<file path="config.mk">
export PLATFORM = asap7
export DESIGN_NAME = trace_formatter
export DESIGN_NICKNAME = d
export VERILOG_FILES = /design/src/rtl/trace_formatter_pkg.sv /design/src/rtl/trace_fifo.sv /design/src/rtl/trace_formatter.sv
export SDC_FILE = /design/constraint.sdc
export NUM_CORES = 1
export LEC_CHECK = 0
export BUFFER_PORTS_ARGS = -buffer_cell BUFx3_ASAP7_75t_R
export CAP_MARGIN = 25
export CELL_PAD_IN_SITES_DETAIL_PLACEMENT = 1
export CELL_PAD_IN_SITES_GLOBAL_PLACEMENT = 1
export CORE_UTILIZATION = 45
export CORNER = BC
export CTS_BUF_LIST = BUFx16f_ASAP7_75t_R
export CTS_CLUSTER_DIAMETER = 40
export DETAILED_ROUTE_END_ITERATION = 16
export GPL_ROUTABILITY_DRIVEN = 1
export GPL_TIMING_DRIVEN = 0
export PLACE_DENSITY_LB_ADDON = 0.1
export SYNTH_ARGS = -nofsm -noshare
export SYNTH_HDL_FRONTEND = slang
export SYNTH_HIERARCHICAL = 1
export SYNTH_MINIMUM_KEEP_SIZE = 0
export SYNTH_SLANG_ARGS = --single-unit
</file>
<file path="constraint.sdc">
# times in ps, capacitances in fF
create_clock -name clk -period 370 [get_ports clk]
set_input_delay 92.5 -clock clk [delete_from_list [all_inputs] [get_ports clk]]
set_output_delay 92.5 -clock clk [all_outputs]
set_load 10 [all_outputs]
</file>
<file path="src/rtl/trace_formatter_pkg.sv">
// Shared definitions for the trace formatter: snapshot layout, line geometry,
// ASCII constants and formatter state encodings.
package trace_formatter_pkg;

  localparam int unsigned LINE_LEN = 35;
  localparam int unsigned SNAP_W   = 97;

  localparam logic [7:0] ASCII_SPACE = 8'h20;
  localparam logic [7:0] ASCII_NL    = 8'h0A;
  localparam logic [7:0] ASCII_ZERO  = 8'h30;
  localparam logic [7:0] ASCII_A     = 8'h61;

  localparam logic [1:0] ST_IDLE = 2'd0;
  localparam logic [1:0] ST_EMIT = 2'd1;
  localparam logic [1:0] ST_DONE = 2'd2;

  typedef struct packed {
    logic        halted;
    logic [15:0] pc;
    logic [15:0] sp;
    logic [15:0] af;
    logic [15:0] bc;
    logic [15:0] de;
    logic [15:0] hl;
  } snapshot_t;

endpackage

</file>
<file path="src/rtl/trace_fifo.sv">
// Single-clock FIFO; the extra pointer bit tells full from empty.
module trace_fifo #(
  parameter int unsigned WIDTH = 8,
  parameter int unsigned DEPTH = 4
) (
  input  logic             clk,
  input  logic             reset,
  input  logic             push,
  input  logic             pop,
  input  logic [WIDTH-1:0] wr_data,
  output logic [WIDTH-1:0] rd_data,
  output logic             full,
  output logic             empty
);

  localparam int unsigned AW = $clog2(DEPTH);

  logic [AW:0]      wr_ptr;
  logic [AW:0]      rd_ptr;
  logic [WIDTH-1:0] mem [DEPTH];

  assign empty   = (wr_ptr == rd_ptr);
  assign full    = (wr_ptr[AW] != rd_ptr[AW]) && (wr_ptr[AW-1:0] == rd_ptr[AW-1:0]);
  assign rd_data = mem[rd_ptr[AW-1:0]];

  always_ff @(posedge clk or posedge reset) begin
    if (reset) begin
      wr_ptr <= '0;
      rd_ptr <= '0;
    end else begin
      if (push && !full) wr_ptr <= wr_ptr + 1'b1;
      if (pop && !empty) rd_ptr <= rd_ptr + 1'b1;
    end
  end

  always_ff @(posedge clk) begin
    if (push && !full) mem[wr_ptr[AW-1:0]] <= wr_data;
  end

endmodule

</file>
<file path="src/rtl/trace_formatter.sv">
// Captures a register snapshot on each instruction retire and streams it out
// as a 35-byte ASCII trace line over a valid/ready byte interface.
module trace_formatter
  import trace_formatter_pkg::*;
#(
  parameter int unsigned FIFO_DEPTH = 4
) (
  input  logic        clk,
  input  logic        reset,
  input  logic [15:0] dbg_pc,
  input  logic [15:0] dbg_sp,
  input  logic [15:0] dbg_AF,
  input  logic [15:0] dbg_BC,
  input  logic [15:0] dbg_DE,
  input  logic [15:0] dbg_HL,
  input  logic        dbg_instruction_retired,
  input  logic        dbg_halted,
  output logic [7:0]  out_data,
  output logic        out_valid,
  input  logic        out_ready,
  output logic        overflow,
  output logic        trace_done
);

  logic              ret_q;
  logic              stop_capture;
  logic              capture;
  logic              fifo_full;
  logic              fifo_empty;
  logic              pop;
  logic              hs;
  logic [1:0]        state;
  logic [5:0]        idx;
  snapshot_t         wr_snap;
  snapshot_t         line;
  logic [SNAP_W-1:0] head_bits;

  function automatic logic [7:0] hex_ascii(input logic [3:0] n);
    return (n < 4'd10) ? ASCII_ZERO + {4'h0, n} : ASCII_A + {4'h0, n} - 8'd10;
  endfunction

  // Columns of five bytes: four hex digits and a space per register.
  function automatic logic [7:0] line_byte(input snapshot_t s, input logic [5:0] i);
    logic [15:0] field;
    logic [2:0]  grp;
    logic [2:0]  pos;
    logic [3:0]  nib;
    grp = 3'(i / 6'd5);
    pos = 3'(i % 6'd5);
    case (grp)
      3'd0:    field = s.pc;
      3'd1:    field = s.sp;
      3'd2:    field = s.af;
      3'd3:    field = s.bc;
      3'd4:    field = s.de;
      default: field = s.hl;
    endcase
    case (pos)
      3'd0:    nib = field[15:12];
      3'd1:    nib = field[11:8];
      3'd2:    nib = field[7:4];
      default: nib = field[3:0];
    endcase
    if (i == 6'd34)      return ASCII_NL;
    else if (i >= 6'd30) return ASCII_ZERO + {7'h0, s.af[4'(6'd37 - i)]};
    else if (pos == 3'd4) return ASCII_SPACE;
    else                 return hex_ascii(nib);
  endfunction

  assign capture = dbg_instruction_retired && !ret_q && !stop_capture;
  assign pop     = (state == ST_IDLE) && !fifo_empty;
  assign hs      = out_valid && out_ready;

  always_comb begin
    wr_snap        = '0;
    wr_snap.halted = dbg_halted;
    wr_snap.pc     = dbg_pc;
    wr_snap.sp     = dbg_sp;
    wr_snap.af     = dbg_AF;
    wr_snap.bc     = dbg_BC;
    wr_snap.de     = dbg_DE;
    wr_snap.hl     = dbg_HL;
  end

  trace_fifo #(
    .WIDTH(SNAP_W),
    .DEPTH(FIFO_DEPTH)
  ) u_fifo (
    .clk    (clk),
    .reset  (reset),
    .push   (capture),
    .pop    (pop),
    .wr_data(wr_snap),
    .rd_data(head_bits),
    .full   (fifo_full),
    .empty  (fifo_empty)
  );

  always_ff @(posedge clk or posedge reset) begin
    if (reset) begin
      ret_q        <= 1'b0;
      stop_capture <= 1'b0;
      overflow     <= 1'b0;
      state        <= ST_IDLE;
      idx          <= '0;
      line         <= '0;
      out_valid    <= 1'b0;
      out_data     <= '0;
      trace_done   <= 1'b0;
    end else begin
      ret_q <= dbg_instruction_retired;
      if (capture) begin
        if (fifo_full)       overflow     <= 1'b1;
        else if (dbg_halted) stop_capture <= 1'b1;
      end
      case (state)
        ST_IDLE: begin
          if (!fifo_empty) begin
            line      <= head_bits;
            idx       <= '0;
            out_data  <= line_byte(head_bits, 6'd0);
            out_valid <= 1'b1;
            state     <= ST_EMIT;
          end
        end
        ST_EMIT: begin
          if (hs) begin
            if (idx == 6'(LINE_LEN - 1)) begin
              out_valid <= 1'b0;
              if (line.halted) begin
                state      <= ST_DONE;
                trace_done <= 1'b1;
              end else begin
                state <= ST_IDLE;
              end
            end else begin
              idx      <= idx + 6'd1;
              out_data <= line_byte(line, idx + 6'd1);
            end
          end
        end
        ST_DONE: ;
        default: state <= ST_IDLE;
      endcase
    end
  end

endmodule

</file>
<file path="asap7_excerpts/config.mk">
# From asap7/config.mk (excerpt)
# A value set with ?= is a default, which the design's own settings replace.
export DONT_USE_CELLS          = *x1p*_ASAP7* *xp*_ASAP7*
export DONT_USE_CELLS          += SDF* ICG*
export IO_PLACER_H             ?= M4
export IO_PLACER_V             ?= M5
export PLACE_DENSITY ?= 0.60
export MIN_ROUTING_LAYER       ?= M2
export MIN_CLK_ROUTING_LAYER   ?= M4
export MAX_ROUTING_LAYER       ?= M7
</file>
<file path="asap7_excerpts/tech.lef">
# From asap7/lef/asap7_tech_1x_201209.lef (excerpt)
LAYER M2
  TYPE ROUTING ;
  DIRECTION HORIZONTAL ;
  WIDTH 0.018 ;
  PITCH 0.045 0.036 ;
END M2
LAYER M3
  TYPE ROUTING ;
  DIRECTION VERTICAL ;
  PITCH 0.036 ;
  WIDTH 0.018 ;
END M3
LAYER M4
  TYPE ROUTING ;
  DIRECTION HORIZONTAL ;
  PITCH 0.048 ;
  WIDTH 0.024 ;
END M4
LAYER M5
  TYPE ROUTING ;
  DIRECTION VERTICAL ;
  PITCH 0.048 ;
  WIDTH 0.024 ;
END M5
LAYER M6
  TYPE ROUTING ;
  DIRECTION HORIZONTAL ;
  PITCH 0.064 ;
  WIDTH 0.032 ;
END M6
LAYER M7
  TYPE ROUTING ;
  DIRECTION VERTICAL ;
  PITCH 0.064 ;
  WIDTH 0.032 ;
  TYPE ROUTING ;
  DIRECTION VERTICAL ;
END M7
# From asap7/lef/asap7sc7p5t_28_R_1x_220121a.lef (excerpt)
SITE asap7sc7p5t
  CLASS CORE ;
  SIZE 0.054 BY 0.270 ;
END asap7sc7p5t
</file>
<file path="asap7_excerpts/setRC.tcl">
# From asap7/setRC.tcl (excerpt)
# kohm/um and fF/um, for estimates until the routed wires are extracted.
set_layer_rc -layer M2 -resistance 4.62311E-02 -capacitance 1.84542E-01
set_layer_rc -layer M3 -resistance 3.63251E-02 -capacitance 1.53955E-01
set_layer_rc -layer M4 -resistance 2.03083E-02 -capacitance 1.89434E-01
set_layer_rc -layer M5 -resistance 1.93005E-02 -capacitance 1.71593E-01
set_layer_rc -layer M6 -resistance 1.18619E-02 -capacitance 1.76146E-01
set_layer_rc -layer M7 -resistance 1.25311E-02 -capacitance 1.47030E-01
set_wire_rc -signal -resistance 3.23151E-02 -capacitance 1.73323E-01
set_wire_rc -clock -resistance 5.13971E-02 -capacitance 1.44549E-01
</file>
<file path="asap7_excerpts/cells.lib">
/* An excerpt, not the whole library; the values are those that the flow read. It holds, for a
   selection of cell families, the type with the most total area after synthesis of the first run.
   It also covers part of the worst setup path after layout of the first run. Delay tables are given
   for some arcs of that path, cut to the rows and columns near its slews and loads. Of an arc's
   conditions, only those that set its delay on the path are kept. Further tables are examples, with
   their first few index points only. Units and nominal conditions, the same in each file, are given
   once. Everything else is left out. */
/* asap7/lib/NLDM/asap7sc7p5t_AO_RVT_FF_nldm_211120.lib.gz */
library (asap7sc7p5t_AO_RVT_FF_nldm_211120) {
  delay_model : table_lookup;
  capacitive_load_unit (1,ff);
  leakage_power_unit : "1pW";
  time_unit : "1ps";
  voltage_unit : "1V";
  input_threshold_pct_fall : 50;
  input_threshold_pct_rise : 50;
  nom_temperature : 0;
  nom_voltage : 0.77;
  output_threshold_pct_fall : 50;
  output_threshold_pct_rise : 50;
  slew_lower_threshold_pct_fall : 10;
  slew_lower_threshold_pct_rise : 10;
  slew_upper_threshold_pct_fall : 90;
  slew_upper_threshold_pct_rise : 90;
  operating_conditions (PVT_0P77V_0C) {
    process : 1;
    temperature : 0;
    voltage : 0.77;
  }
  lu_table_template (delay_template_7x7_x1) {
    variable_1 : input_net_transition;
    variable_2 : total_output_net_capacitance;
  }
  cell (AO21x1_ASAP7_75t_R) {
    area : 0.08748;
    leakage_power () {
      value : 82.0151;
    }
    pin (Y) {
      direction : output;
      function : "(A1 * A2) + (B)";
      max_capacitance : 46.08;
    }
    pin (A1) {
      direction : input;
      capacitance : 0.620008;
      rise_capacitance : 0.620008;
      fall_capacitance : 0.611597;
    }
    pin (A2) {
      direction : input;
      capacitance : 0.634173;
      rise_capacitance : 0.634173;
      fall_capacitance : 0.634001;
    }
    pin (B) {
      direction : input;
      capacitance : 0.634463;
      rise_capacitance : 0.626818;
      fall_capacitance : 0.634463;
    }
  }
  cell (AO221x1_ASAP7_75t_R) {
    area : 0.1458;
    pin (Y) {
      direction : output;
      function : "(A1 * A2) + (B1 * B2) + (C)";
      max_capacitance : 46.08;
      timing () {
        related_pin : "A2";
        timing_sense : positive_unate;
        timing_type : combinational;
        when : "(A1 * !B1 * !B2 * !C)";
        cell_rise (delay_template_7x7_x1) {
          index_1 ("10, 20, 40");
          index_2 ("1.44, 2.88");
          values ( \
            "23.2567, 27.6454", \
            "25.187, 29.551", \
            "28.5417, 32.9635" \
          );
        }
      }
    }
    pin (A1) {
      direction : input;
      capacitance : 0.524398;
      rise_capacitance : 0.51688;
      fall_capacitance : 0.524398;
    }
    pin (A2) {
      direction : input;
      capacitance : 0.490212;
      rise_capacitance : 0.487368;
      fall_capacitance : 0.490212;
    }
    pin (B1) {
      direction : input;
      capacitance : 0.570435;
      rise_capacitance : 0.570421;
      fall_capacitance : 0.570435;
    }
    pin (B2) {
      direction : input;
      capacitance : 0.537586;
      rise_capacitance : 0.537586;
      fall_capacitance : 0.532511;
    }
    pin (C) {
      direction : input;
      capacitance : 0.534412;
      rise_capacitance : 0.526688;
      fall_capacitance : 0.534412;
    }
  }
}
/* asap7/lib/NLDM/asap7sc7p5t_INVBUF_RVT_FF_nldm_220122.lib.gz */
library (asap7sc7p5t_INVBUF_RVT_FF_nldm_211120) {
  lu_table_template (delay_template_7x7_x1) {
    variable_1 : input_net_transition;
    variable_2 : total_output_net_capacitance;
  }
  cell (BUFx2_ASAP7_75t_R) {
    area : 0.0729;
    pin (Y) {
      direction : output;
      function : "A";
      max_capacitance : 92.16;
      timing () {
        related_pin : "A";
        timing_sense : positive_unate;
        timing_type : combinational;
        cell_rise (delay_template_7x7_x1) {
          index_1 ("40, 80, 160");
          index_2 ("11.52, 23.04");
          values ( \
            "35.1222, 50.3904", \
            "40.0777, 55.4388", \
            "46.5747, 61.8341" \
          );
        }
      }
    }
    pin (A) {
      direction : input;
      capacitance : 0.577042;
      rise_capacitance : 0.577042;
      fall_capacitance : 0.576706;
    }
  }
}
/* asap7/lib/NLDM/asap7sc7p5t_OA_RVT_FF_nldm_211120.lib.gz */
library (asap7sc7p5t_OA_RVT_FF_nldm_211120) {
  lu_table_template (delay_template_7x7_x1) {
    variable_1 : input_net_transition;
    variable_2 : total_output_net_capacitance;
  }
  cell (OA21x2_ASAP7_75t_R) {
    area : 0.10206;
    pin (Y) {
      direction : output;
      function : "(A1 * B) + (A2 * B)";
      max_capacitance : 92.16;
      timing () {
        related_pin : "A1";
        timing_sense : positive_unate;
        timing_type : combinational;
        cell_rise (delay_template_7x7_x1) {
          index_1 ("10, 20, 40");
          index_2 ("1.44, 2.88");
          values ( \
            "17.2546, 19.8084", \
            "20.0816, 22.6091", \
            "24.225, 26.8158" \
          );
        }
      }
    }
    pin (A1) {
      direction : input;
      capacitance : 0.618357;
      rise_capacitance : 0.61012;
      fall_capacitance : 0.618357;
    }
    pin (A2) {
      direction : input;
      capacitance : 0.64849;
      rise_capacitance : 0.64849;
      fall_capacitance : 0.648421;
    }
    pin (B) {
      direction : input;
      capacitance : 0.636321;
      rise_capacitance : 0.636321;
      fall_capacitance : 0.629252;
    }
  }
}
/* asap7/lib/NLDM/asap7sc7p5t_SIMPLE_RVT_FF_nldm_211120.lib.gz */
library (asap7sc7p5t_SIMPLE_RVT_FF_nldm_250407) {
  cell (NAND2x1_ASAP7_75t_R) {
    area : 0.08748;
    cell_leakage_power : 73.0228;
    leakage_power () {
      value : 73.0228;
    }
    pin (Y) {
      direction : output;
      function : "(!A) + (!B)";
      max_capacitance : 46.08;
    }
    pin (A) {
      direction : input;
      capacitance : 1.07898;
      rise_capacitance : 1.07898;
      fall_capacitance : 1.04531;
    }
    pin (B) {
      direction : input;
      capacitance : 1.08055;
      rise_capacitance : 1.07894;
      fall_capacitance : 1.08055;
    }
  }
}
/* asap7/lib/NLDM/asap7sc7p5t_SEQ_RVT_FF_nldm_220123.lib */
library (asap7sc7p5t_SEQ_RVT_FF_nldm_220123) {
  lu_table_template (delay_template_7x7) {
    variable_1 : input_net_transition;
    variable_2 : total_output_net_capacitance;
  }
  power_lut_template (passive_power_template_7x1) {
    variable_1 : input_transition_time;
  }
  cell (DFFASRHQNx1_ASAP7_75t_R) {
    area : 0.37908;
    pin (QN) {
      direction : output;
      function : "IQN";
      max_capacitance : 46.08;
      timing () {
        related_pin : "CLK";
        timing_sense : non_unate;
        timing_type : rising_edge;
        cell_fall (delay_template_7x7) {
          index_1 ("5, 10, 20");
          index_2 ("2.88, 5.76");
          values ( \
            "46.7566, 56.3899", \
            "48.2945, 57.9249", \
            "51.0991, 60.73" \
          );
        }
      }
    }
    pin (CLK) {
      direction : input;
      capacitance : 0.503152;
      rise_capacitance : 0.503152;
      fall_capacitance : 0.502958;
    }
    pin (D) {
      direction : input;
      capacitance : 0.623429;
      rise_capacitance : 0.623429;
      fall_capacitance : 0.620511;
    }
    pin (RESETN) {
      direction : input;
      capacitance : 0.802909;
      rise_capacitance : 0.802909;
      fall_capacitance : 0.800303;
    }
    pin (SETN) {
      direction : input;
      capacitance : 1.16446;
      rise_capacitance : 1.16211;
      fall_capacitance : 1.16446;
    }
    ff (IQN,IQNN) {
      clear : "!SETN";
      clocked_on : "CLK";
      next_state : "!D";
      preset : "!RESETN";
    }
  }
  cell (DFFHQNx1_ASAP7_75t_R) {
    area : 0.2916;
    leakage_power () {
      value : 150.698;
    }
    pin (QN) {
      direction : output;
      function : "IQN";
      max_capacitance : 46.08;
    }
    pin (CLK) {
      direction : input;
      capacitance : 0.52201;
      rise_capacitance : 0.517449;
      fall_capacitance : 0.52201;
      internal_power () {
        when : "(!D * !QN)";
        fall_power (passive_power_template_7x1) {
          index_1 ("5, 10, 20");
          values ( \
            "0.729938, 0.724046, 0.718802" \
          );
        }
      }
    }
    pin (D) {
      direction : input;
      capacitance : 0.62135;
      rise_capacitance : 0.62135;
      fall_capacitance : 0.619256;
    }
    ff (IQN,IQNN) {
      clocked_on : "CLK";
      next_state : "!D";
    }
  }
}
</file>
# After elaboration in Yosys (flattened, before gate mapping)
# Memories as Yosys holds them, arrays and structs flattened.
# Cells that the tools add are included.
dict set report classes {
  div 2
  add_sub_neg 11
  mux 31
  reduce_logical 22
  n_bitwise 3
  order_cmp 4
  n_eq_ne 18
}
# operator count
set ops {}
lappend ops {{one-hot mux 16 bit (5 select lines)} 1}
lappend ops {{two-way mux 8 bit} 8}
lappend ops {{two-way mux 6 bit} 3}
lappend ops {{adder 7 x 4 -> 8 bit (first input constant)} 2}
lappend ops {{one-hot mux 8 bit (2 select lines)} 1}
lappend ops {{AND reduction 4 bit} 4}
lappend ops {{subtractor 8 x 4 -> 8 bit (second input constant)} 2}
lappend ops {{adder 6 x 4 -> 7 bit (first input constant)} 2}
lappend ops {{equality test 6 bit (second input constant)} 2}
lappend ops {{two-way mux 4 bit} 3}
lappend ops {{one-hot mux 4 bit (3 select lines)} 1}
lappend ops {{one-hot mux 6 bit (2 select lines)} 1}
lappend ops {{equality test 3 x 2 -> 1 bit (second input constant)} 3}
lappend ops {{less-than comparator 4 bit (second input constant)} 2}
lappend ops {{two-way mux 2 bit} 4}
lappend ops {{inequality test 2 bit (second input constant)} 4}
lappend ops {{adder 6 x 1 -> 7 bit (first input constant)} 1}
lappend ops {{logical AND 1 bit} 7}
lappend ops {{adder 3 x 1 -> 3 bit (second input constant)} 2}
lappend ops {{adder 6 x 1 -> 6 bit (second input constant)} 1}
lappend ops {{divider 6 x 3 -> 6 bit (second input constant)} 1}
lappend ops {{equality test 3 x 1 -> 1 bit (second input constant)} 2}
lappend ops {{equality test 3 bit (second input constant)} 2}
lappend ops {{greater-or-equal comparator 6 x 5 -> 1 bit (second input constant)} 1}
lappend ops {{other kinds (19)} 31}
dict set report word_totals {
  ff_bits 124
  wordCells 109
  n_memories 1
  mem_bits_rw 388
  inputBits 101
}
# name depth word_bits rd rd_clocked_by_memory_dff write_ports line
set mem_list {}
lappend mem_list {u_fifo.mem 4 97 1 0 1 trace_fifo.sv:20} ;# logic [WIDTH-1:0] mem [DEPTH];

# Longest topological paths before layout
# Gate-level depths: netlist of the first run.
dict set report depth {
  depth_word 17
  ltp_mapped 12
}

# Hierarchy
# The synthesis of the first run kept the hierarchy.
# mod cells_per_inst seq_area_each_um2 area_each_um2 instances
set by_module_without_submodules {}
lappend by_module_without_submodules {trace_fifo 2178 115.415 263.271 1}
lappend by_module_without_submodules {trace_formatter 732 44.352 105.180 1}

# Worst setup path before layout of the first run
# No wires, ideal clock.
dict set report synth_path {
  path_type {flip-flop to flip-flop}
  start {register u_fifo.rd_ptr[1]}
  end {register out_data[0]}
  period_less_slack_ps 300.6
  arrival_time_ps 285.8
  n_path_buf 3
  path_stages_with_launch 13
  slack_ps 69.4
  path_cell_list {DFFASRHQNx1 > BUFx3 > BUFx2 > BUFx2 > NAND2x1 > OA211x2 > AO21x1 > OA21x2 > XOR2x2 > AO221x1 > AO31x2 > AO211x2 > OA211x2}
}
dict set report synth_between {
  elab_cells_between_ends 11
  classes_between {add/sub (3); order compare (1); eq/ne (2); mux (3); reduce/logical (1); memory (1)}
}
# element line
set synth_lines {}
lappend synth_lines {{start: declaration} trace_fifo.sv:19} ;# logic [AW:0] rd_ptr;
lappend synth_lines {{start signal: assignment} trace_fifo.sv:32} ;# if (pop && !empty) rd_ptr <= rd_ptr + 1'b1;
lappend synth_lines {{memory (4 x 97 bit)} n/a}
lappend synth_lines {{named net head_bits[93]} trace_formatter.sv:36} ;# logic [SNAP_W-1:0] head_bits;
lappend synth_lines {{less-than comparator 4 bit} trace_formatter.sv:39} ;# return (n < 4'd10) ? ASCII_ZERO + {4'h0, n} : ASCII_A + {4'h0, n} - 8'd10;
lappend synth_lines {{two-way mux 8 bit} trace_formatter.sv:39}
lappend synth_lines {{two-way mux 8 bit} trace_formatter.sv:118} ;# if (!fifo_empty) begin
lappend synth_lines {{one-hot mux 8 bit (2 select lines)} trace_formatter.sv:116} ;# case (state)
lappend synth_lines {{end signal: assignment} trace_formatter.sv:121} ;# out_data <= line_byte(head_bits, 6'd0);
lappend synth_lines {{end signal: assignment} trace_formatter.sv:138} ;# out_data <= line_byte(line, idx + 6'd1);
lappend synth_lines {{end: declaration} trace_formatter.sv:18} ;# output logic [7:0] out_data,
# The timed path passes the listed nets, and every way through them passes these cells. The select of a mux whose other input is x is not followed.
# A chain may end at the register's enable or synchronous reset.

# Final worst setup path of the first run
dict set report layout_path {
  start {register u_fifo.rd_ptr[0]}
  end {register out_data[0]}
}
# Same word-level chain as after synthesis.

# The excerpt's cells in the synthesized netlist of the first run
# cell_type count total_area_um2
set synth_cells_by_type {}
lappend synth_cells_by_type {DFFHQNx1 388 113.141}
lappend synth_cells_by_type {DFFASRHQNx1 123 46.627}
lappend synth_cells_by_type {AO21x1 511 44.702}
lappend synth_cells_by_type {NAND2x1 304 26.594}
lappend synth_cells_by_type {OA21x2 213 21.739}
lappend synth_cells_by_type {BUFx2 229 16.694}
lappend synth_cells_by_type {AO221x1 6 0.875}
lappend synth_cells_by_type {{types not in the excerpt (45)} 1136 98.080}
lappend synth_cells_by_type {{all cells} 2910 368.451}

# Cell delays on the worst setup path of the routed design of the first run
# Extracted parasitics: loads include the wires, and delays are computed at the effective capacitance, not at the whole load.
dict set report layout_path_start {
  path_type {flip-flop to flip-flop}
  launch_clock_arrival_ps 66.1
}
# cell_type pins edges input_wire_delay_ps input_slew_ps fanout load_fF arc_delay_ps t_out_ps
set layout_path_arcs {}
lappend layout_path_arcs {DFFASRHQNx1 {CLK to QN} {rise to fall} 0.0 16.4 3 4.26 54.3 120.4}
lappend layout_path_arcs {BUFx2 {A to Y} {fall to fall} 0.5 35.6 10 13.45 34.8 155.7}
lappend layout_path_arcs {INVx1 {A to Y} {fall to rise} 5.9 43.7 8 9.67 40.9 202.5}
lappend layout_path_arcs {BUFx2 {A to Y} {rise to rise} 3.7 68.0 10 11.85 36.6 242.8}
lappend layout_path_arcs {AO21x1 {A1 to Y} {rise to rise} 1.1 42.7 6 5.86 30.8 274.7}
lappend layout_path_arcs {OA21x2 {A1 to Y} {rise to rise} 1.4 39.7 2 2.35 25.7 301.9}
lappend layout_path_arcs {XOR2x2 {B to Y} {rise to rise} 0.1 12.1 2 2.00 26.9 328.9}
lappend layout_path_arcs {AO221x1 {A2 to Y} {rise to rise} 0.3 11.1 1 1.69 24.1 353.3}
lappend layout_path_arcs {AO31x2 {B to Y} {rise to rise} 0.3 16.1 1 0.94 19.5 373.2}
lappend layout_path_arcs {AO211x2 {B to Y} {rise to rise} 0.1 8.3 1 0.49 16.6 389.8}
lappend layout_path_arcs {OA211x2 {C to Y} {rise to rise} 0.0 7.0 1 0.74 19.1 408.9}
dict set report layout_capture {
  arrival_time_ps 409.0
  t_required_ps 423.3
  slack_ps 14.3
}

==> results of run 1 <==
cells in the mapped netlist, types with 4 or more instances:
| cell type | count |
|---|---|
| AND2x2 | 19 |
| AND3x1 | 219 |
| AND4x1 | 114 |
| AO21x1 | 511 |
| AO221x1 | 6 |
| AO22x1 | 4 |
| AO32x1 | 6 |
| AOI21x1 | 5 |
| AOI221x1 | 4 |
| AOI22x1 | 4 |
| BUFx2 | 229 |
| BUFx3 | 7 |
| BUFx4f | 6 |
| BUFx6f | 7 |
| DFFASRHQNx1 | 123 |
| DFFHQNx1 | 388 |
| INVx1 | 332 |
| NAND2x1 | 304 |
| NOR2x1 | 113 |
| OA211x2 | 124 |
| OA21x2 | 213 |
| OA222x2 | 9 |
| OA22x2 | 13 |
| OA31x2 | 4 |
| OAI21x1 | 11 |
| OR2x2 | 33 |
| OR3x1 | 24 |
| OR4x1 | 19 |
| OR5x1 | 8 |
| XNOR2x2 | 7 |
| XOR2x2 | 6 |
worst max-delay path, stage by stage (launching register included):
cell and delay [ps]:
DFFASRHQNx1 54, BUFx2 35, INVx1 41, BUFx2 37, AO21x1 31, OA21x2 26, XOR2x2 27, AO221x1 24
AO31x2 20, AO211x2 17, OA211x2 19
cell type report:
type                    instances  area, um^2  area share
repair buffers                112        10.3      0.0254
plain buffers                 252        19.8      0.0491
tie cells                     124        5.42      0.0134
well taps                     263        7.67      0.0190
flip-flops and latches        511         160       0.396
clock inverters                19        1.44     0.00358
multi-input cells            1809         174       0.431
inverters                     335        14.7      0.0365
clock buffers                  33        10.6      0.0262
state kept, by name, summed over array words and instances (netlist names):
register / flops
out_data: 7
stop_capture: 1
ret_q: 1
u_fifo/mem: 388
out_valid: 1
state: 2
overflow: 1
line: 97
trace_done: 1
u_fifo/wr_ptr: 3
u_fifo/rd_ptr: 3
idx: 6
report_power, final:
| group | switching (mW) | internal (mW) | total [mW] |
|---|---|---|---|
| combinational | 1.25 | 1.33 | 2.58 |
| clock | 0.794 | 0.841 | 1.63 |
| sequential | 0.402 | 3.21 | 3.61 |
logic make-up after synthesis:
family / count (synthesis) / share of synthesized area
xor+xnor: 16 / 0.00708
compound gates: 926 / 0.252
flops: 511 / 0.434
simple gates: 866 / 0.213
fa+ha+maj: 1 / 0.000356
buf+inv: 587 / 0.0937
other cells: 3 / 0.000356
layer usage:
layer	wire length (um)	global-route usage
M2	4180	0.321
M3	4870	0.257
M4	903	0.0244
M5	250	0.0200
M6	1	0
M7	0	0
worst min path at each step:
stage / start / endpoint / slack [ps]
final: dbg_instruction_retired / ret_q / 26
after global placement: out_data[3] / out_data[3] / 39
after detailed placement: out_data[3] / out_data[3] / 39
after CTS: dbg_instruction_retired / ret_q / 19
after global routing: dbg_instruction_retired / ret_q / 22
after floorplan: trace_done / trace_done / 36
per-stage QoR:
| step | total power [mW] | hold WS (ps) | worst slack, ps | instance area, um^2 |
|---|---|---|---|---|
| 4_1_cts | 7.85 | 18.8 | 11.2 | 404 |
| 2_1_floorplan | 5.83 | 36.0 | 60.8 | 374 |
| 3_3_place_gp | 6.19 | 38.9 | -27.4 | 391 |
| 3_5_place_dp | 6.24 | 38.9 | 1.58 | 392 |
| 6_report | 7.83 | 25.5 | 14.3 | 404 |
| 5_1_grt | 8.06 | 21.8 | 3.91 | 404 |
==> key figures, run 1 <==
Floorplanning
  • Starting density of the core: 0.455
  • DIE WIDTH: 30.6 um
  • Cell row count: 105
  • Die height: 30.6 um
  • I/O Pins: 112
  • Total core area: 810 um^2
  • Die area: 937 um^2

Setup path
  • CP startpoint: u_fifo/rd_ptr[0]
  • CP Class: register to register
  • CP Launch Type: register
  • FF-to-FF path depth: 10
  • Crit path capture type: register
  • Critical R2R Capture: out_data[0]
  • Arrival time worst endpoint: 409 ps
  • Crit path to: out_data[0]
  • Crit Reg-Reg Startpoint: u_fifo/rd_ptr[0]
  • CP required: 423 ps
  • Reg-to-reg slack, setup: 14 ps
  • Critical path peak fanout: 10

Timing
  • Final setup fails: 0
  • Final Hold Fails: 0
  • RSZ-0062 raised after global routing: false
  • Worst-Margin Slew: approximately 110 ps
  • Slew Viols, Final: 0
  • Post-Route Setup TNS: 0 ps
  • Fmax: 2.81 GHz
  • Period utilization: 0.961
  • Slew Limit Headroom: 0.648
  • Final setup skew: a little under 9 ps
  • Final period demand of the worst path: 356 ps

Routing
  • Iter 0 DRT Violations: a little over 600
  • Antenna Violating Nets Remaining: 0
  • Drt drc: 0
  • Final WL: 10.2 mm
  • Drt pass-1 iters: 5
  • Via-to-Cell Ratio: about 8
  • Routed length per instance: 2.95 um
  • Vias: between 20k and 30k

Placement
  • Post-DP HPWL: 7.54 mm
  • GP Congestion: ~0.65
  • Placed Cells incl. Taps: ~3.4k
  • Input/output buffers: 110

Global route
  • GRT Util Overall: 0.128
  • Global-route wire length before repair: 15.0 mm
  • Largest net degree at the start of global routing: just under 60
  • Grt ovf: 0
  • Vias in the first global route: between 20k and 30k

Layout
  • Commonest cells after routing, fill and taps aside: 511 x AO21x1, 388 x DFFHQNx1, 333 x INVx1, 304 x NAND2x1, 228 x BUFx2
  • Area grow syn2layout: 9.58%
  • Fin util: 0.499
  • Layout fillers: roughly 5.5k
  • Antenna diodes: 0
  • Final #Nets: 3274
  • Proportion of layout cells with a drive suffix above 1: 0.269
  • Post-route insts no fill: about 3.5k
  • Most common cell after layout, fill and taps aside: AO21x1

Yosys
  • Sequential cell area fraction in the yosys report: 0.434
  • Area leader, netlist: DFFHQNx1
  • Top cells by area, synth: DFFHQNx1 31%, DFFASRHQNx1 13%, AO21x1 12%
  • Avg Inst Size Synth: 0.127 um^2
  • Mapped Area: 368 um^2
  • Synth top area share: 0.307
  • Warnings, synthesis: 33
  • Top_reg_cell synth: DFFHQNx1
  • Yosys reg bits: 511
  • Async SR Flop Fraction: 0.241
  • Syn Inst Count: 2910
  • Post-synth cell types: 52

Pwr
  • PwrDens: 19400 nW/um^2
  • Max IR drop VDD: 0.00542 V
  • P_leak: around 250 nW

Clock network
  • Clk sinks: 511
  • Setup bufs post-CTS: 0
  • CTS Buffer Depth: 3
  • CTS buffer count: 28
  • TritonCTS clock tree: done
  • Worst skew pair latency: roughly 66 ps
  • H-tree Lvls: 1
  • Root buffer cell: BUFx16f
  • Post-CTS resize count: 0
  • CTS Hold Bufs: 0
  • Clk pin slew, worst setup/hold paths: 16 ps

Run
  • Max-cap violations: 0

Worst hold path
  • HP Class: input port to register
  • Worst hold stages: 1

Status
  • Outcome: completed
(Power assumes the default switching activity.)
==> run 2, diff against run 1 <==
--- a/config.mk
+++ b/config.mk
@@ -17,6 +17,7 @@
 export GPL_ROUTABILITY_DRIVEN = 1
 export GPL_TIMING_DRIVEN = 0
 export PLACE_DENSITY_LB_ADDON = 0.1
+export REMOVE_ABC_BUFFERS = 1
 export SYNTH_ARGS = -nofsm -noshare
 export SYNTH_HDL_FRONTEND = slang
 export SYNTH_HIERARCHICAL = 1
==> run 2 against run 1 <==
  * Register-to-register slack worse by 12 ps
  * Count of clock-buffer cells in the layout is 4 lower
  * Core utilization hardly changed
==> key figures, run 2 (synthesized netlist as in run 1, its figures left out) <==
Placement
  • Post-DP HPWL: 6.09 mm (-19%)
  • Input/output buffers: 110 (unchanged)
  • GP Congestion: 0.560 (-14%)
  • Pre-CTS setup slack: -123 ps (-124 ps)
  • Area of placed instances: 389 um^2 (-0.58%)
  • Placed Cells incl. Taps: 3213 (-5.7%)

Setup path
  • Crit Reg-Reg Startpoint: idx[1]
  • Cell family with most CP delay: compound AO/OA/AOI/OAI gates
  • Critical Path, Cell by Cell: INVx2 > AO221x2 > OA222x2 > OA211x2 > OA22x2 > AND3x1 > AO211x2 > OA211x2
  • Reg-to-reg slack, setup: 2 ps (-12 ps)
  • CP startpoint: idx[1]
  • Most frequent CP cell: OA211x2
  • CP Class: register to register
  • Crit path capture type: register
  • CP Launch Type: register
  • Critical path peak fanout: 17 (+7)
  • WP buf/inv: 1 (-2)
  • Crit-path max cell delay: 78 ps (+24 ps)
  • CP max stage cell: DFFASRHQNx1
  • CP required: 418 ps (-6 ps)
  • Arrival time worst endpoint: 415 ps (+6 ps)

Floorplanning
  • Cell row count: 105 (unchanged)
  • Die height: 30.6 um (unchanged)
  • Die area: 937 um^2 (unchanged)
  • I/O Pins: 112 (unchanged)
  • Starting density of the core: 0.455 (unchanged)
  • DIE WIDTH: 30.6 um (unchanged)
  • Total core area: 810 um^2 (unchanged)

Layout
  • Area grow syn2layout: 9.64% (about the same)
  • Max reg flops: 388 (unchanged)
  • Post-Layout Inst Area: 404 um^2 (about the same)
  • Commonest cells after routing, fill and taps aside: 509 x AO21x1, 388 x DFFHQNx1, 329 x INVx1, 302 x NAND2x1, 217 x AND3x1
  • Proportion of layout cells with a drive suffix above 1: 0.235 (-0.0346)
  • Fin util: 0.499 (about the same)
  • Final #Nets: 3110 (-5.0%)
  • Post-route insts no fill: 3294 (-4.7%)
  • Most common cell after layout, fill and taps aside: AO21x1
  • Antenna diodes: 0 (unchanged)

Clock network
  • CTS buffer count: 28 (unchanged)
  • Clk pin slew, worst setup/hold paths: 15 ps (-2 ps)
  • TritonCTS clock tree: done
  • CTS Buffer Depth: 3 (unchanged)
  • Clk sinks: 511 (unchanged)
  • H-tree Lvls: 1 (unchanged)
  • Worst skew pair latency: 65 ps (about the same)
  • Root buffer cell: BUFx16f

Routing
  • Vias: 26.8k (-3.2%)
  • Drt drc: 0 (unchanged)
  • Via-to-Cell Ratio: 8.13 (+1.6%)
  • Iter 0 DRT Violations: 529 (-13%)
  • Antenna Violating Nets Remaining: 0 (unchanged)
  • Routed length per instance: 2.89 um (-2.1%)
  • Final WL: 9.51 mm (-6.8%)
  • Drt pass-1 iters: 4 (-1)

Worst hold path
  • Hold Startpoint: dbg_instruction_retired
  • HP Class: input port to register

Run
  • Max-cap violations: 0 (unchanged)

Global route
  • Global-route wire length before repair: 14.2 mm (-5.0%)
  • GRT Util Overall: 0.118 (-0.00925)
  • Vias in the first global route: 25.8k (+0.63%)
  • Largest net degree at the start of global routing: 73 (+26%)
  • Grt ovf: 0 (unchanged)

Timing
  • Final period demand of the worst path: 368 ps (+12.1 ps)
  • Fmax: 2.72 GHz (-3.3%)
  • Worst setup margin: 2.29 ps (-12.1 ps)
  • Period utilization: 0.994 (+0.0326)
  • Post-Route Setup TNS: 0 ps (unchanged)
  • Final Hold Fails: 0 (unchanged)
  • RSZ-0062 raised after global routing: false
  • Final setup fails: 0 (unchanged)
  • Final setup skew: 8.66 ps (-0.171 ps)
  • Slew Viols, Final: 0 (unchanged)
  • Slew Limit Headroom: 0.433 (-0.215)
  • Worst-Margin Slew: 181 ps (+68.7 ps)

Pwr
  • P_leak: 266 nW (+6.0%)
  • Max IR drop VDD: 0.00629 V (+16%)
  • PwrDens: 19100 nW/um^2 (-1.3%)

Status
  • Outcome: completed
run 2: power breakdown:
part / switching [mW] / internal (mW)
sequential: 0.418 / 3.21
combinational: 1.22 / 1.36
clock: 0.783 / 0.747
run 2: cell type report:
cell class / count / area (um^2)
fill: 5314 / 406
multi-input combinational: 1811 / 175
sequential: 511 / 160
timing repair buffer: 198 / 30.5
inverter: 335 / 15.0
clock buffer: 29 / 9.30
tap: 263 / 7.67
tie: 124 / 5.42
clock inverter: 23 / 1.68
run 2: final timing paths:
| kind | end | cells after the start |
|---|---|---|
| max in group asynchronous | line[51] | 3 |
| setup / recovery | out_data[0] | 8 |
| setup reg to reg | out_data[0] | 8 |
| min in group asynchronous | ret_q | 2 |
| hold reg to reg | trace_done | 1 |
| hold / removal | ret_q | 1 |
run 2: routing by layer:
metal / up-vias / part of all wire / wire [um] / GRT usage
M3: 1340 / 0.50 / 4790 / 0.254
M5: 0 / 0.024 / 228 / 0.0185
M7: - / 0 / 0 / 0
M6: 0 / 0 / 0 / 0
M4: 130 / 0.070 / 666 / 0.0159
M2: 15400 / 0.40 / 3830 / 0.285
M1: 9928 / - / - / -
run 2: per-stage QoR:
step	hold WS, ps	power, mW
6_report	28.6	7.73
5_1_grt	23.9	7.95
3_5_place_dp	37.4	6.25
3_3_place_gp	37.7	6.33
2_1_floorplan	36.0	5.81
4_1_cts	21.7	7.75
run 2: repair_timing:
action,CTS,global route
pin swaps,2,4
gates cloned,2,2
setup endpoints to repair,54,49
setup buffers,18,7
hold buffers,0,0
resized for setup,10,9
==> run 3, diff against run 2 <==
--- a/config.mk
+++ b/config.mk
@@ -11,7 +11,6 @@
 export CELL_PAD_IN_SITES_GLOBAL_PLACEMENT = 1
 export CORE_UTILIZATION = 45
 export CORNER = BC
-export CTS_BUF_LIST = BUFx16f_ASAP7_75t_R
 export CTS_CLUSTER_DIAMETER = 40
 export DETAILED_ROUTE_END_ITERATION = 16
 export GPL_ROUTABILITY_DRIVEN = 1
==> run 3 against run 2 <==
  * Flip-flop and latch count did not move
  * Worst hold slack got worse by 15 ps
  * Critical path type unchanged
  * Global-route usage barely moved
  * Critical endpoint unchanged
  * Sequential power barely moved
  * Count of clock-buffer cells in the layout rose by 10
  * Critical path depth did not move
  * Core utilization rose by 0.095 points
  * Worst setup slack improved by 2.6 ps
==> key figures, run 3 (synthesized netlist as in run 1, its figures left out) <==
Floorplanning
  • Cell row count: 105 (unchanged)
  • Die area: 937 um^2 (unchanged)
  • Total core area: 810 um^2 (unchanged)
  • DIE WIDTH: 30.6 um (unchanged)
  • Die height: 30.6 um (unchanged)
  • Starting density of the core: 0.455 (unchanged)
  • I/O Pins: 112 (unchanged)

Routing
  • Drt pass-1 iters: 4 (unchanged)
  • Antenna Violating Nets Remaining: 0 (unchanged)
  • WL M3: 4.80 mm (+0.23%)
  • M4 routed WL: 643 um (-3.5%)
  • Final WL: 9.53 mm (+0.16%)
  • Via-to-Cell Ratio: 8.10 (-0.47%)
  • Vias: 26.7k (-0.47%)
  • Wire length on M2: 3.83 mm (-0.13%)
  • Drt drc: 0 (unchanged)
  • Routed length per instance: 2.89 um (+0.16%)
  • Highest metal used: M5
  • Iter 0 DRT Violations: 562 (+6.2%)

Clock network
  • H-tree Lvls: 1 (unchanged)
  • Clk pin slew, worst setup/hold paths: 15 ps (about the same)
  • Worst skew pair latency: 78 ps (+13 ps)
  • Clk sinks: 511 (unchanged)
  • CTS buffer count: 28 (unchanged)
  • CTS Buffer Depth: 3 (unchanged)
  • Root buffer cell: BUFx8
  • CTS Hold Bufs: 0 (unchanged)
  • TritonCTS clock tree: done

Timing
  • Final period demand of the worst path: 365 ps (-2.62 ps)
  • Slew Limit Headroom: 0.471 (+0.0385)
  • Final setup fails: 0 (unchanged)
  • Final setup skew: 9.04 ps (+0.377 ps)
  • Period utilization: 0.987 (-0.00708)
  • Final Hold Fails: 0 (unchanged)
  • Fmax: 2.74 GHz (+0.72%)
  • Worst-Margin Slew: 169 ps (-12.3 ps)
  • Slew Viols, Final: 0 (unchanged)
  • RSZ-0062 raised after global routing: false
  • Worst setup margin: 4.91 ps (+2.62 ps)

Setup path
  • CP max stage cell: DFFASRHQNx1
  • Most frequent CP cell: OA211x2
  • CP Launch Type: register
  • Crit path capture type: register
  • Critical path peak fanout: 17 (unchanged)
  • CP Class: register to register
  • Arrival time worst endpoint: 427 ps (+11 ps)
  • Critical Path, Cell by Cell: INVx2 > AO221x2 > OA222x2 > OA211x2 > OA22x2 > AND3x1 > AO211x2 > OA211x2
  • Crit-path max cell delay: 78 ps (about the same)
  • CP required: 431 ps (+14 ps)

Placement
  • Post-DP HPWL: 6.09 mm (unchanged)
  • GP Congestion: 0.560 (unchanged)
  • Pre-CTS setup slack: -123 ps (unchanged)
  • Input/output buffers: 110 (unchanged)

Layout
  • Antenna diodes: 0 (unchanged)
  • Area grow syn2layout: 9.85%
  • Layout fillers: 5310 (-0.075%)
  • Commonest cells after routing, fill and taps aside: 509 x AO21x1, 388 x DFFHQNx1, 325 x INVx1, 302 x NAND2x1, 217 x AND3x1
  • Final #Nets: 3110 (unchanged)
  • Most common cell after layout, fill and taps aside: AO21x1
  • Max reg flops: 388 (unchanged)
  • Proportion of layout cells with a drive suffix above 1: 0.236 (+0.00132)

Run
  • Max-cap violations: 0 (unchanged)

Pwr
  • Max IR drop VDD: 0.00666 V (+5.9%)
  • Power Total: 7.81 mW (+1.0%)
  • PwrDens: 19300 nW/um^2 (+0.83%)
  • P_leak: 267 nW (+0.31%)

Global route
  • Largest net degree at the start of global routing: 73 (unchanged)
  • Grt ovf: 0 (unchanged)
  • Vias in the first global route: 25.8k (+0.089%)
  • Global-route wire length before repair: 14.2 mm (about the same)
  • GRT Util Overall: 0.119 (+0.000178)

Worst hold path
  • HP Class: input port to register

Status
  • Outcome: completed
## run 3: changes by cell type in the layout (fill, tap and decap cells not counted), sizes merged
cell | previous run | this run
INV | 358 | 348
BUF | 227 | 237
## run 3: path summary, 6_finish.rpt
check	from	endpoint	slack, ps	cells past startpoint
worst min-delay path	dbg_instruction_retired	ret_q	14	1
min in group asynchronous	reset	ret_q	19	2
max in group asynchronous	reset	line[51]	269	3
worst max-delay path	idx[1]	out_data[0]	5	8
worst max register to register	idx[1]	out_data[0]	5	8
worst min register to register	trace_done	trace_done	38	1
## run 3: critical path, delay by kind of cell, from the launching register on
family / cells / cell delay [ps]
AOI/OAI and AO/OA: 6 / 184
and+or+nand+nor: 1 / 32
buffers and inverters: 1 / 47
DFF: 1 / 78
## run 3: area by class of cell
cell class              instances  area (um^2)  share of cell area
tie cells                     124         5.42              0.0134
well taps                     263         7.67              0.0189
clock inverters                13         1.15             0.00285
clock buffers                  39         10.6              0.0262
repair buffers                198         30.5              0.0753
inverters                     335         15.0              0.0371
flip-flops and latches        511          160               0.395
multi-input cells            1811          175               0.431
## run 3: power breakdown
part	internal, mW	total [mW]	switching (mW)
combinational	1.36	2.57	1.22
clock	0.834	1.61	0.778
sequential	3.21	3.63	0.418
## run 3: metal layers
metal,global-route usage,up-vias
M6,0,0
M5,0.0205,0
M4,0.0154,131
M2,0.285,15300
M3,0.254,1306
M7,0,-
M1,-,9929
## run 3: per-stage QoR
step / util / std cells / hold WS, ps / area [um^2] / setup TNS (ps)
after CTS: 0.498 / 3285 / 8.70 / 404 / 0
after global routing: 0.500 / 3294 / 8.99 / 405 / 0
final: 0.500 / 3294 / 14.0 / 405 / 0
after floorplan: - / 2779 / 36.0 / 354 / -576464
after global placement: 0.458 / 3152 / 37.7 / 371 / -757944
after detailed placement: 0.481 / 3213 / 37.4 / 389 / -2513
## run 3: repair_timing
action / CTS / global route
setup endpoints to repair: 71 / 72
gates resized for setup: 10 / 9
pin swaps: 2 / 5
cloned: 2 / 2
setup buffers: 18 / 7
